==> src/rtl/wrr_pkt_arbiter.sv <==
// -----------------------------------------------------------------------------
// wrr_pkt_arbiter
// Packet-aware weighted round-robin arbiter. N valid/ready source streams
// share one sink stream. Once a source wins, the grant stays locked to it
// until the beat carrying last is accepted, so packets never interleave. A
// winner may send up to weight_i[winner] consecutive packets per turn. Each
// packet costs one IDLE cycle, which is spent on arbitration.
//
// Optional build macro: WRR_PKT_ARBITER_TIMEOUT_EN
//   Adds parameter TO_CYC and output timeout_o. A locked owner that holds
//   in_valid low for TO_CYC consecutive cycles loses its lock. Its remaining
//   credit is dropped, so the pointer rotates, and timeout_o pulses for one
//   cycle.
//
// Ports:
//   clk        clock
//   rst_n      asynchronous active-low reset
//   weight_i   packets per turn, source i at [i*WW +: WW] (0 behaves as 1)
//   in_valid   per-source beat valid
//   in_data    per-source data, source i at [i*DW +: DW]
//   in_last    per-source last beat of packet
//   in_ready   per-source ready (only the locked owner can see ready)
//   out_valid  merged stream valid
//   out_data   merged stream data
//   out_last   merged stream last
//   out_ready  sink ready
//   out_src    index of the current owner (meaningful while out_valid=1)
//   grant      one-hot owner, all zero in IDLE
//   timeout_o  one-cycle stall-timeout pulse (only with the macro)
// -----------------------------------------------------------------------------
module wrr_pkt_arbiter #(
  parameter int N  = 4,
  parameter int DW = 32,
  parameter int WW = 4
`ifdef WRR_PKT_ARBITER_TIMEOUT_EN
  ,
  parameter int TO_CYC = 255
`endif
) (
  input  logic                 clk,
  input  logic                 rst_n,
  input  logic [N*WW-1:0]      weight_i,
  input  logic [N-1:0]         in_valid,
  input  logic [N*DW-1:0]      in_data,
  input  logic [N-1:0]         in_last,
  output logic [N-1:0]         in_ready,
  output logic                 out_valid,
  output logic [DW-1:0]        out_data,
  output logic                 out_last,
  input  logic                 out_ready,
`ifdef WRR_PKT_ARBITER_TIMEOUT_EN
  output logic                 timeout_o,
`endif
  output logic [$clog2(N)-1:0] out_src,
  output logic [N-1:0]         grant
);

  localparam int SW = $clog2(N);

  typedef enum logic {
    IDLE   = 1'b0,
    LOCKED = 1'b1
  } state_t;

  state_t         state_q, state_d;
  logic [N-1:0]   grant_q, grant_d;
  logic [SW-1:0]  src_q, src_d;
  logic [SW-1:0]  ptr_q, ptr_d;
  logic [WW-1:0]  credit_q, credit_d;

`ifdef WRR_PKT_ARBITER_TIMEOUT_EN
  // The stall counter only needs to reach TO_CYC, but it is kept between
  // 8 and 16 bits wide.
  localparam int TOC = $clog2(TO_CYC + 1);
  localparam int TOW = (TOC < 8) ? 8 : ((TOC > 16) ? 16 : TOC);

  logic [TOW-1:0] stall_q, stall_d;
  logic           timeout_q, timeout_d;
`endif

  // Per-source views of the packed buses.
  logic [WW-1:0] weight_eff [N];
  logic [DW-1:0] data_arr   [N];

  genvar gi;
  generate
    for (gi = 0; gi < N; gi++) begin : g_src
      // A weight of 0 would starve the source forever, so it is treated as 1.
      assign weight_eff[gi] = (weight_i[gi*WW +: WW] == '0) ? WW'(1)
                                                            : weight_i[gi*WW +: WW];
      assign data_arr[gi]   = in_data[gi*DW +: DW];
    end
  endgenerate

  // ---------------------------------------------------------------------------
  // IDLE pick. The current pointer is reused while it still has credit and is
  // requesting. Otherwise the scan starts at ptr+1 and wraps. The last scan
  // slot is ptr itself, so a lone requester is still served after its credit
  // runs out.
  // ---------------------------------------------------------------------------
  logic          pick_found;
  logic          pick_reuse;
  logic [SW-1:0] pick_idx;
  logic [SW:0]   cand;

  always_comb begin
    pick_found = 1'b0;
    pick_reuse = 1'b0;
    pick_idx   = '0;
    cand       = '0;
    if ((credit_q != '0) && in_valid[ptr_q]) begin
      pick_found = 1'b1;
      pick_reuse = 1'b1;
      pick_idx   = ptr_q;
    end else begin
      for (int i = 1; i <= N; i++) begin
        cand = {1'b0, ptr_q} + (SW+1)'(i);
        if (cand >= (SW+1)'(N)) begin
          cand = cand - (SW+1)'(N);
        end
        if (!pick_found && in_valid[cand[SW-1:0]]) begin
          pick_found = 1'b1;
          pick_idx   = cand[SW-1:0];
        end
      end
    end
  end

  // ---------------------------------------------------------------------------
  // Combinational datapath. While locked, the owner's stream passes straight
  // through. In IDLE, everything is held inactive.
  // ---------------------------------------------------------------------------
  logic own_valid;
  logic own_last;
  logic locked;
  logic hs;

  assign locked    = (state_q == LOCKED);
  assign own_valid = in_valid[src_q];
  assign own_last  = in_last[src_q];

  assign out_valid = locked & own_valid;
  assign out_last  = locked & own_last;
  assign out_data  = locked ? data_arr[src_q] : '0;
  assign in_ready  = locked ? (grant_q & {N{out_ready}}) : '0;
  assign out_src   = src_q;
  assign grant     = grant_q;
  assign hs        = out_valid & out_ready;

`ifdef WRR_PKT_ARBITER_TIMEOUT_EN
  assign timeout_o = timeout_q;
`endif

  // ---------------------------------------------------------------------------
  // Next-state logic
  // ---------------------------------------------------------------------------
  always_comb begin
    state_d  = state_q;
    grant_d  = grant_q;
    src_d    = src_q;
    ptr_d    = ptr_q;
    credit_d = credit_q;
`ifdef WRR_PKT_ARBITER_TIMEOUT_EN
    stall_d   = stall_q;
    timeout_d = 1'b0;
`endif
    unique case (state_q)
      IDLE: begin
`ifdef WRR_PKT_ARBITER_TIMEOUT_EN
        stall_d = '0;
`endif
        if (pick_found) begin
          state_d = LOCKED;
          grant_d = {{(N-1){1'b0}}, 1'b1} << pick_idx;
          src_d   = pick_idx;
          if (!pick_reuse) begin
            ptr_d    = pick_idx;
            credit_d = weight_eff[pick_idx];
          end
        end
      end
      LOCKED: begin
        if (hs && own_last) begin
          // One packet of this turn is spent. Once credit hits zero, the next
          // pick is forced to rotate.
          credit_d = (credit_q == '0) ? '0 : credit_q - WW'(1);
          grant_d  = '0;
          state_d  = IDLE;
`ifdef WRR_PKT_ARBITER_TIMEOUT_EN
          stall_d  = '0;
`endif
        end
`ifdef WRR_PKT_ARBITER_TIMEOUT_EN
        else if (!own_valid) begin
          if (stall_q >= TOW'(TO_CYC - 1)) begin
            // Abandon the stalled packet. Zero credit makes the pointer move on.
            credit_d  = '0;
            grant_d   = '0;
            state_d   = IDLE;
            stall_d   = '0;
            timeout_d = 1'b1;
          end else begin
            stall_d = stall_q + TOW'(1);
          end
        end else if (hs) begin
          stall_d = '0;
        end
`endif
      end
      default: begin
        state_d = IDLE;
        grant_d = '0;
      end
    endcase
  end

  // ---------------------------------------------------------------------------
  // State registers
  // ---------------------------------------------------------------------------
  always_ff @(posedge clk or negedge rst_n) begin
    if (!rst_n) begin
      state_q  <= IDLE;
      grant_q  <= '0;
      src_q    <= '0;
      ptr_q    <= SW'(N - 1);  // source 0 wins the first scan
      credit_q <= '0;
`ifdef WRR_PKT_ARBITER_TIMEOUT_EN
      stall_q   <= '0;
      timeout_q <= 1'b0;
`endif
    end else begin
      state_q  <= state_d;
      grant_q  <= grant_d;
      src_q    <= src_d;
      ptr_q    <= ptr_d;
      credit_q <= credit_d;
`ifdef WRR_PKT_ARBITER_TIMEOUT_EN
      stall_q   <= stall_d;
      timeout_q <= timeout_d;
`endif
    end
  end

endmodule

==> config.mk <==
export PLATFORM = asap7
export DESIGN_NAME = wrr_pkt_arbiter
export DESIGN_NICKNAME = d
export VERILOG_FILES = /design/src/rtl/wrr_pkt_arbiter.sv
export SDC_FILE = /design/constraint.sdc
export NUM_CORES = 1
export LEC_CHECK = 0
export BUFFER_PORTS_ARGS = -buffer_cell BUFx2_ASAP7_75t_R
export CORE_UTILIZATION = 47
export CORNER = WC
export DETAILED_ROUTE_END_ITERATION = 10
export PLACE_DENSITY_LB_ADDON = 0.1
export SYNTH_ARGS = -nofsm -noshare
export SYNTH_HDL_FRONTEND = slang
export SYNTH_SLANG_ARGS = --single-unit
==> constraint.sdc <==
# times in ps, capacitances in fF
create_clock -name clk -period 610 [get_ports clk]
set_clock_uncertainty 20 [all_clocks]
set_input_delay 61 -clock clk [delete_from_list [all_inputs] [get_ports clk]]
set_output_delay 61 -clock clk [all_outputs]
set_load 10 [all_outputs]
# Word-level counts from Yosys, hierarchy flattened
# Index checks and enable logic that the tools add are counted.
# Widths: inputs -> output; s select.
# word_totals
reg_bits,13
in_bits,155
out_inout_bits,44
word_cells,115
# classes
n_addsub,9
n_lt_le_gt_ge,12
eq_ne,3
shifts,1
n_mux,59
bitwise_logic,8
n_reduce_logical,18
# op_table
cell,count
$mux 32,3
$bmux 32 s2,1
$mux 4,13
$mux 2,13
$logic_not 4->1,5
$ge 3x3->1 const B,6
$lt 2x3->1 const B,6
$mux 1,18
$pmux 4 s2,2
$bmux 1 s2,7
$bmux 4 s2,1
$sub 2x1->2 const B,4
$add 2x2->3 const B,2
$not 2->3,2
$reduce_and 3->1,2
$logic_and 1x1->1,5
$and 4x4->4,1
$ne 2x2->1 const B,2
$reduce_and 2->1,2
$reduce_bool 4->1,1
$shl 1x2->4 const A,1
$sub 4x1->4 const B,1
$add 2x1->3 const B,1
$add 2x3->3 const B,1
5 further kinds,10

# Depth between registers and ports, before layout
# Gate-level depths: netlist of the first run.
# logic_depth
depth_word,27
ltp_mapped,10
depth_no_buf,7

# Least setup slack after synthesis of the first run
# No wires, ideal clock.
# synth_timing
kind,reg-to-reg
from,register ptr_q[1]
to,register credit_q[3]
setup_time_ps,10.9
t_arrival_ps,510.7
required_time_ps,579.1
path_slack_ps,68.4
stages_incl_launch_ff,11
path_buffers,3
synth_period_minus_slack_ps,541.6
path_cell_list,DFFASRHQNx1 -> BUFx6f -> OR3x1 -> OR3x1 -> OA211x2 -> OA33x2 -> BUFx6f -> NAND2x2 -> INVx1 -> AO32x1 -> BUFx3
# synth_between
elab_chain_cells,27
elab_cells_between_ends,61
classes_between,8 x add/sub; 4 x order compare; 2 x eq/ne; 38 x mux; 1 x bitwise; 8 x reduce/logical
# synth_rtl
element,line_no,text
"start, declared",68,"logic [SW-1:0] ptr_q, ptr_d;"
"start signal, assigned",225,ptr_q <= SW'(N - 1);
"start signal, assigned",235,ptr_q <= ptr_d;
$add 2x1->3,117,"cand = {1'b0, ptr_q} + (SW+1)'(i);"
$ge 3x3->1 or $sub 2x1->2 (tied branches),"118, 119",
$mux 2,118,if (cand >= (SW+1)'(N)) begin
$mux 2,111,if ((credit_q != '0) && in_valid[ptr_q]) begin
$bmux 1 s2,121,if (!pick_found && in_valid[cand[SW-1:0]]) begin
$mux 1 (implied by the code),121,
$mux 1,121,
$mux 1,111,
(+10 left out),--,
$mux 2,121,
$mux 2,111,
$not 2->3 (implied by the code),178,credit_d = weight_eff[pick_idx];
$bmux 4 s2,178,
$mux 4 (implied by the code) (2 in a row),178,
$mux 4,176,if (!pick_reuse) begin
$mux 4,172,if (pick_found) begin
$pmux 4 s2,167,unique case (state_q)
"end signal, assigned",236,credit_q <= credit_d;
"end, declared",69,"logic [WW-1:0] credit_q, credit_d;"
# Several ways; a longest one is shown, not always the timed one. The select of a mux whose other input is x is not followed.
# A chain may end at the register's enable or synchronous reset.

# Final worst setup path of the first run
# layout_timing
from,register src_q[0] (netlist: out_src[0])
to,output port out_data[29]
# layout_between
elab_chain_cells,5
# layout_rtl
element,line_no,text
"start, declared",67,"logic [SW-1:0] src_q, src_d;"
"start signal, assigned",234,src_q <= src_d;
$not 2->3 (implied by the code),144,assign out_data = locked ? data_arr[src_q] : '0;
$bmux 32 s2,144,
$mux 32 (implied by the code) (2 in a row),144,
$mux 32,144,
"end, declared",48,"output logic [DW-1:0] out_data,"
# No other way between the ends. The select of a mux whose other input is x is not followed.

==> metrics, run 1 <==
status=finished, violations left; failing checks=hold timing; hold crit path type=input pin to asynchronous set/reset pin; post-synthesis cell area=42.6 µm²; CTS tree=built; Worst Path Buf+Inv=3; filler cell count=563; # nets final=730; Power Density=10200 nW/µm²; CP max stage cell=DFFASRHQNx1; pin count of the biggest net entering global routing=66; multi-input logic area=31.5 µm²; crit path cell chain=INVx3 > BUFx5 > AO21x1 > OR2x2 > OA211x2 > BUFx2; wire length on M4=180 µm; routed vias=4346; gr usage total=11.1%; crit path kind=flip-flop to output port; root buffer cell=BUFx2; crit share post-route=97.8%; num ports=199; YS warnings=1; Hold Vio Cnt, Final=4; fraction of layout cells with a size suffix above 1=68.3%; number of cell rows=34; CP arrival=515 ps; top_reg_cell synth=DFFASRHQNx1; Max Cap Viol=0; number of global-route vias before repair=4131; Worst setup SP type=flip-flop; Routed WL=1.26 mm; Synth cell types=32; Via-to-Cell Ratio=6.77; Setup violations, final=0; die height=11.5 µm; Critical Path Fanout Max=65; WL M3=541 µm; DRT Pass-1 Iters=3; total CTS buffers=3; Slew Limit Fails=0; Peak VDD IR=3980 µV; required time worst endpoint=529 ps; H-Tree Depth=1; Post-Synthesis Cells=415; worst-margin pin slew=148 ps; initial drt markers=152; compound-cell area share of the yosys netlist=40.1%; first-pass GRT wire length=1.95 mm; largest family of logic cells by synthesized area=compound AO/OA/AOI/OAI gates; Crit. End Element=output port; diodes inserted=0; min Tclk post-route=596 ps; Max stage delay on crit path=122 ps; largest buffer count on any clock path=2; WHS=-1.78 ps; IO buf count=198; Syn Area/Cell=0.103 µm²; Synth-to-Final Area Change=30.9%; final core occ=64.3%; design area=55.8 µm²; Clock transition at path regs=44 ps; die area=133 µm²; Critical path origin=out_src[0]$_DFFE_PN0P_; DR DRC count=0; Simple-Gate Fraction of Synth Area=33.8%; sequential element share of the synthesized area=11.6%; DP HPWL=1.04 mm; Synth area leaders=AO21x1 (16%), AND2x2 (16%), DFFASRHQNx1 (12%), OA211x2 (11%), BUFx2 (11%); flops & latches, synth=13; Critical R2R Launch=ptr_q[0]$_DFFE_PN1P_; f_max=1680 MHz; Initial Util=49.1%; adder-cell share of the synthesized area=0%; Reg area=4.93 µm²; GP Congestion=0.577; area leader, netlist=AO21x1; xor/xnor share of the synthesized area=0%; total grt overflow=0; Rel. slew slack=53.9%; ANT nets after route=0; core area=86.8 µm²; wire per inst=1.97 µm; Placed Area=55.3 µm²; post-synth top area share=16.2%; setup_tns=0 ps; die width=11.5 µm; async set or reset register ratio after synthesis=100%; M2 wire length=430 µm; Skew-Pair Late Insertion Delay=65 ps; CP delay by family, top=buffers and inverters; P_leak=609 nW; Clock Sinks=13
## Yosys cell counts (6+ instances only)
cell / count
DFFASRHQNx1: 13
OA211x2: 41
BUFx2: 63
OR3x1: 10
AO21x1: 79
AND2x2: 76
NOR2x1: 6
INVx1: 19
AO211x2: 8
OR2x2: 38
AO32x1: 6
NAND2x1: 9
## cells by family after synthesis
| kind of cell | after synthesis |
|---|---|
| simple gates | 157 |
| flops | 13 |
| other cells | 1 |
| buf+inv | 89 |
| compound gates | 155 |
## per-layer routing
layer  share of wire [%]  GRT usage (%)
M7                     0              0
M6                     0              0
M5                   8.7           5.53
M4                    14           5.02
M3                    43           20.0
M2                    34           24.2
## placed cells by master (no fill, tap or decap), types with 2 or more instances in the layout
cell           n
BUFx2        213
AO21x1        79
AND2x2        76
OA211x2       41
OR2x2         38
INVx1         16
DFFASRHQNx1   13
TIEHIx1       13
OR3x1         10
NAND2x1        9
AO211x2        8
NOR2x1         6
AO32x1         6
AND3x1         5
AO221x1        5
OAI21x1        4
AOI21x1        4
INVx2          3
NAND3x1        3
NOR3x1         3
OA21x2         3
AND5x1         2
OA31x2         2
OR4x1          2
## sequential cells by signal (all words and copies together), names as in the netlist
signal and flops:
ptr_q 2, locked 1, grant 4, out_src 2, credit_q 4
## layout make-up
class                   count  share of cell area, %
clock buffers               4                  0.522
repair buffers            212                   28.0
flip-flops and latches     13                   8.83
inverters                  20                   1.70
tie cells                  13                   1.02
multi-input cells         312                   56.4
well taps                  68                   3.55
## worst reg2reg max path: stages (launching register included)
cell         delay (ps)
DFFASRHQNx1         125
BUFx2                63
NAND2x1              25
OA211x2              49
OR2x2                39
AOI21x1              39
OAI21x1              61
AND5x1               73
OA31x2               44
## final timing paths
check	end	slack, ps	depth (start not counted)
max in group asynchronous	ptr_q[0]$_DFFE_PN1P_	512	2
hold / removal	credit_q[2]$_DFFE_PN0P_	-2	2
setup / recovery	out_data[29]	14	6
hold reg to reg	grant[1]$_DFFE_PN0P_	88	2
setup reg to reg	credit_q[0]$_DFFE_PN0P_	50	8
min in group clk	credit_q[2]$_DFFE_PN0P_	38	3
## power by group
group,total [mW],switching (mW),internal (mW)
registers,0.0410,0.00894,0.0321
clock network,0.0122,0.00706,0.00518
logic,0.518,0.312,0.206
## through the flow
stage	power (mW)	cells	hold WS [ps]	worst slack, ps
after floorplan	0.521	427	-1.84	68.4
after global placement	0.555	636	59.6	71.8
after detailed placement	0.559	636	60.2	55.4
after CTS	0.572	641	0.0319	10.7
after global routing	0.590	642	1.03	-0.806
final	0.572	642	-1.78	13.7
## what timing repair did
action | CTS | global route
resized for setup | 2 | 0
setup endpoints to repair | 27 | 32
hold buffers | 1 | 0
endpoints found under the hold margin | 13 | 0
setup buffers | 0 | 1
cloned | 0 | 0
No activity file was read; power rests on OpenSTA's default activity.
==> inputs of run 2 (changes only) <==
ABC_AREA = 1   (was default)
CORE_UTILIZATION = 46   (was 47)
==> metrics, run 2 <==
number of global-route vias before repair=4263; most frequent cells in the layout=BUFx2 (212), OA21x2 (164), INVx1 (25), NOR2x1 (25), OAI21x1 (22); placed insts=649; DRT Pass-1 Iters=2; CP max stage cell=DFFASRHQNx1; pin count of the biggest net entering global routing=45; commonest non-fill, non-tap cell in the layout=BUFx2; CP arrival=587 ps; YS warnings=1; Critical Path Fanout Max=21; Initial Util=46.9%; design area=57.8 µm²; crit path cell chain=BUFx2 > OA21x2 > OA21x2 > AOI21x1 > OR3x1 > NAND2x1 > OAI21x1 > AND2x2 > AOI21x1; die area=134 µm²; wire per inst=1.91 µm; DR DRC count=0; Max Cap Viol=0; crit path kind=flip-flop to flip-flop; Via-to-Cell Ratio=6.72; Rel. slew slack=34.5%; Post-Layout Cell Count=655; total CTS buffers=3; # nets final=741; ANT nets after route=0; Synth cell types=28; Crit. End Element=flip-flop; H-Tree Depth=1; first-pass GRT wire length=1.98 mm; num ports=199; RSZ-0062 raised after global routing=false; crit share post-route=93.9%; Post-Synthesis Cells=390; initial drt markers=75; Peak VDD IR=3470 µV; Synth top cells by count=OA21x2 (164), BUFx2 (28), INVx1 (28); FF-to-FF setup slack=37 ps; number of cell rows=35; Slew Limit Fails=0; Worst Slack Setup Final=37.3 ps; post-synthesis cell area=42.1 µm²; Worst setup SP type=flip-flop; CTS tree=built; largest buffer count on any clock path=2; RR Endpoint=credit_q[1]$_DFFE_PN0P_; routed vias=4400; status=finished, final reports clean; Synth-to-Final Area Change=37.3%; Critical path origin=out_src[0]$_DFFE_PN0P_; worst reg2reg path depth=9; f_max=1750 MHz; Routed WL=1.25 mm; Hold Vio Cnt, Final=0; die width=11.6 µm; Clock Sinks=13; die height=11.6 µm; worst-margin pin slew=210 ps; core area=89.8 µm²; gr usage total=11.0%; Skew-Pair Late Insertion Delay=61 ps; sequential element share of the synthesized area=11.7%; hold crit path type=input pin to asynchronous set/reset pin; required time worst endpoint=624 ps; root buffer cell=BUFx2; Power Density=12100 nW/µm²; GP Congestion=0.582; Clock transition at path regs=37 ps; Synth area leaders=OA21x2 (40%), DFFASRHQNx1 (12%), OAI21x1 (6.1%), NOR2x1 (5.2%), AOI21x1 (5.0%); diodes inserted=0; Max stage delay on crit path=124 ps; top_reg_cell synth=DFFASRHQNx1; Setup violations, final=0; DP Worst Slack=16.6 ps; IO buf count=198; Syn Area/Cell=0.108 µm²; flops & latches, synth=13; async set or reset register ratio after synthesis=100%; count leader, synth=OA21x2; P_leak=662 nW; fraction of layout cells with a size suffix above 1=71.6%; setup_tns=0 ps; post-synth top area share=39.8%; Placed Area=57.3 µm²; area leader, netlist=OA21x2; Critical R2R Launch=out_src[0]$_DFFE_PN0P_; DP HPWL=1.05 mm; min Tclk post-route=573 ps; total grt overflow=0
==> run 2: changes by cell type after synthesis, moves of 9 or more <==
cell     before  now
AND2x2       76   12
OA211x2      41    0
NAND2x2       1   12
OA21x2        3  164
BUFx2        63   28
NOR2x1        6   25
OAI21x1       4   22
OR2x2        38    0
AOI21x1       4   18
INVx1        19   28
AO21x1       79   14
==> run 2: layout make-up <==
type | count | area [µm²]
Timing Repair Buffer | 213 | 15.7
Inverter | 32 | 1.56
Tie cell | 13 | 0.569
Fill cell | 566 | 32.0
Multi-Input combinational cell | 310 | 32.8
Sequential cell | 13 | 4.93
Clock buffer | 4 | 0.292
Tap cell | 70 | 2.04
==> run 2: cell families after synthesis <==
family | share of synthesized area [%]
buffers and inverters | 10.4
DFF | 11.7
and+or+nand+nor | 21.8
xor gates and xnor gates | 1.14
AOI/OAI and AO/OA | 54.9
other | 0.104
==> run 2: through the flow <==
step / total power, mW / util (%) / hold WS [ps]
6_report: 0.702 / 64.4 / 2.90
3_5_place_dp: 0.690 / 63.8 / 56.2
4_1_cts: 0.702 / 64.3 / 2.62
2_1_floorplan: 0.603 / - / -1.84
5_1_grt: 0.728 / 64.4 / 2.11
3_3_place_gp: 0.685 / 63.8 / 56.0
==> run 2: timing repair <==
action	CTS	global route
resized for setup	0	2
setup endpoints to repair	0	25
setup buffers	0	1
hold buffers	1	0
endpoints found under the hold margin	13	0
==> run 2: critical path, delay by kind of cell (launching register included) <==
family | cells | cell delay, ps
compound gates | 5 | 168
simple gates | 3 | 144
buf+inv | 1 | 87
flops | 1 | 124
==> run 2: worst max path at each step <==
stage | cells after the start | endpoint | slack, ps
after CTS | 5 | out_data[25] | 10
after global placement | 13 | credit_q[3]$_DFFE_PN0P_ | 27
final | 9 | credit_q[1]$_DFFE_PN0P_ | 37
after floorplan | 12 | credit_q[3]$_DFFE_PN0P_ | 84
after detailed placement | 13 | credit_q[3]$_DFFE_PN0P_ | 17
after global routing | 9 | credit_q[1]$_DFFE_PN0P_ | 19
==> run 2: routing by layer <==
layer / wire length (µm) / share of wire, % / track usage, %
M4: 164 / 13 / 3.27
M6: 0 / 0 / 0
M5: 114 / 9.1 / 5.30
M3: 549 / 44 / 21.1
M7: 0 / 0 / 0
M2: 425 / 34 / 24.0
==> run 2: where the power goes <==
group	total (mW)	switching (mW)	internal (mW)
clock	0.0116	0.00639	0.00517
combinational	0.650	0.397	0.252
sequential	0.0404	0.00825	0.0321
==> inputs of run 3 (changes only) <==
CORE_ASPECT_RATIO = 0.75   (was default)
==> metrics, run 3 (synthesized netlist as in run 2, its figures left out) <==
CP arrival=510 ps; P_leak=671 nW; number of global-route vias before repair=4293; Setup violations, final=0; crit share post-route=96.8%; die area=134 µm²; CP delay by family, top=buffers and inverters; die width=13.0 µm; worst-margin pin slew=213 ps; routed vias=4455; M4 GRT Util=4.68%; WHS=3.93 ps; total CTS buffers=3; status=finished, final reports clean; Routed WL=1.28 mm; M2 wire length=446 µm; Initial Util=47.2%; diodes inserted=0; pin count of the biggest net entering global routing=67; min Tclk post-route=591 ps; Worst Path Buf+Inv=3; Crit. End Element=output port; DRT Pass-1 Iters=4; Max stage delay on crit path=129 ps; largest buffer count on any clock path=2; die height=10.3 µm; final core occ=65.1%; Skew-Pair Late Insertion Delay=69 ps; # nets final=745; Via-to-Cell Ratio=6.86; WL M3=521 µm; total grt overflow=0; multi-input logic area=32.8 µm²; commonest non-fill, non-tap cell in the layout=BUFx2; root buffer cell=BUFx4; Worst Slack Setup Final=19.5 ps; Max Cap Viol=0; crit path cell chain=INVx3 > BUFx4 > OA21x2 > OA21x2 > BUFx2; ANT nets after route=0; wire per inst=1.96 µm; crit path kind=flip-flop to output port; initial drt markers=62; Hold Vio Cnt, Final=0; fraction of layout cells with a size suffix above 1=71.8%; Clock Sinks=13; first-pass GRT wire length=2.02 mm; M3 usage=19.7%; H-Tree Depth=1; IO buf count=198; Worst setup SP type=flip-flop; CTS tree=built; Synth-to-Final Area Change=37.9%; most frequent cells in the layout=BUFx2 (211), OA21x2 (164), INVx1 (25), NOR2x1 (25), OAI21x1 (22); GR Layer Usage M2=26.2%; core area=89.2 µm²; cell mode on critical path=OA21x2; hold crit path type=input pin to asynchronous set/reset pin; num ports=199; wire length on M4=202 µm; f_max=1690 MHz; Peak VDD IR=7440 µV; Reg area=4.93 µm²; Clock transition at path regs=24 ps; Power Density=12300 nW/µm²; Slew Limit Fails=0; number of cell rows=30; DR DRC count=0; CP max stage cell=DFFASRHQNx1; DP Worst Slack=-18.2 ps; required time worst endpoint=529 ps; Critical Path Fanout Max=66; filler cell count=536; Rel. slew slack=33.4%; DP HPWL=1.05 mm; GP Congestion=0.560; global route hottest layer=M2; RSZ-0062 raised after global routing=false; gr usage total=11.3%
==> run 3: worst paths after layout <==
kind | startpoint | end | slack, ps | depth (start not counted)
max | out_src[0]$_DFFE_PN0P_ | out_data[26] | 19 | 5
min | rst_n | ptr_q[1]$_DFFE_PN1P_ | 4 | 3
max reg2reg | ptr_q[0]$_DFFE_PN1P_ | credit_q[3]$_DFFE_PN0P_ | 47 | 12
min reg2reg | credit_q[2]$_DFFE_PN0P_ | credit_q[2]$_DFFE_PN0P_ | 87 | 2
max in group asynchronous | rst_n | credit_q[2]$_DFFE_PN0P_ | 486 | 4
min in group clk | weight_i[9] | credit_q[1]$_DFFE_PN0P_ | 32 | 5
==> run 3: tightest hold or removal path, cell delays in order <==
cell and delay, ps:
BUFx2 19, BUFx2 23, BUFx2 32
==> run 3: layout make-up <==
type                       instances  area share [%]
sequential                        13            8.49
inverter                          32            2.69
multi-input combinational        310            56.4
clock buffer                       4           0.653
tie                               13           0.979
timing repair buffer             217            27.7
tap                               60            3.01
==> run 3: metal layers <==
metal | share of wire, % | vias to the layer above
M1 | - | 1735
M2 | 35 | 2206
M3 | 41 | 407
M4 | 16 | 107
M5 | 8.2 | 0
M6 | 0 | 0
M7 | 0 | -
==> run 3: power breakdown <==
part / total (mW) / switching [mW] / leakage [nW] / internal (mW)
logic: 0.657 / 0.400 / 635 / 0.256
clock network: 0.0142 / 0.00606 / 5.89 / 0.00814
registers: 0.0404 / 0.00821 / 30.3 / 0.0322
total: 0.712 / 0.414 / 671 / 0.297
==> run 3: repair_timing <==
action / CTS / global route
pin swaps: 0 / 0
gates resized for setup: 0 / 1
hold buffers: 3 / 0
setup endpoints to repair: 3 / 35
endpoints found under the hold margin: 13 / 0
cloned: 0 / 0
setup buffers: 2 / 1
==> run 3: metrics by stage <==
| stage | cell area [µm²] | setup TNS (ps) | cells | power [mW] |
|---|---|---|---|---|
| final | 58.1 | 0 | 649 | 0.712 |
| after global routing | 58.1 | 0 | 649 | 0.739 |
| after CTS | 57.9 | 0 | 648 | 0.709 |
| after detailed placement | 57.1 | -36.7 | 639 | 0.691 |
| after global placement | 57.1 | -7.61 | 639 | 0.686 |
| after floorplan | 42.6 | 0 | 402 | 0.603 |
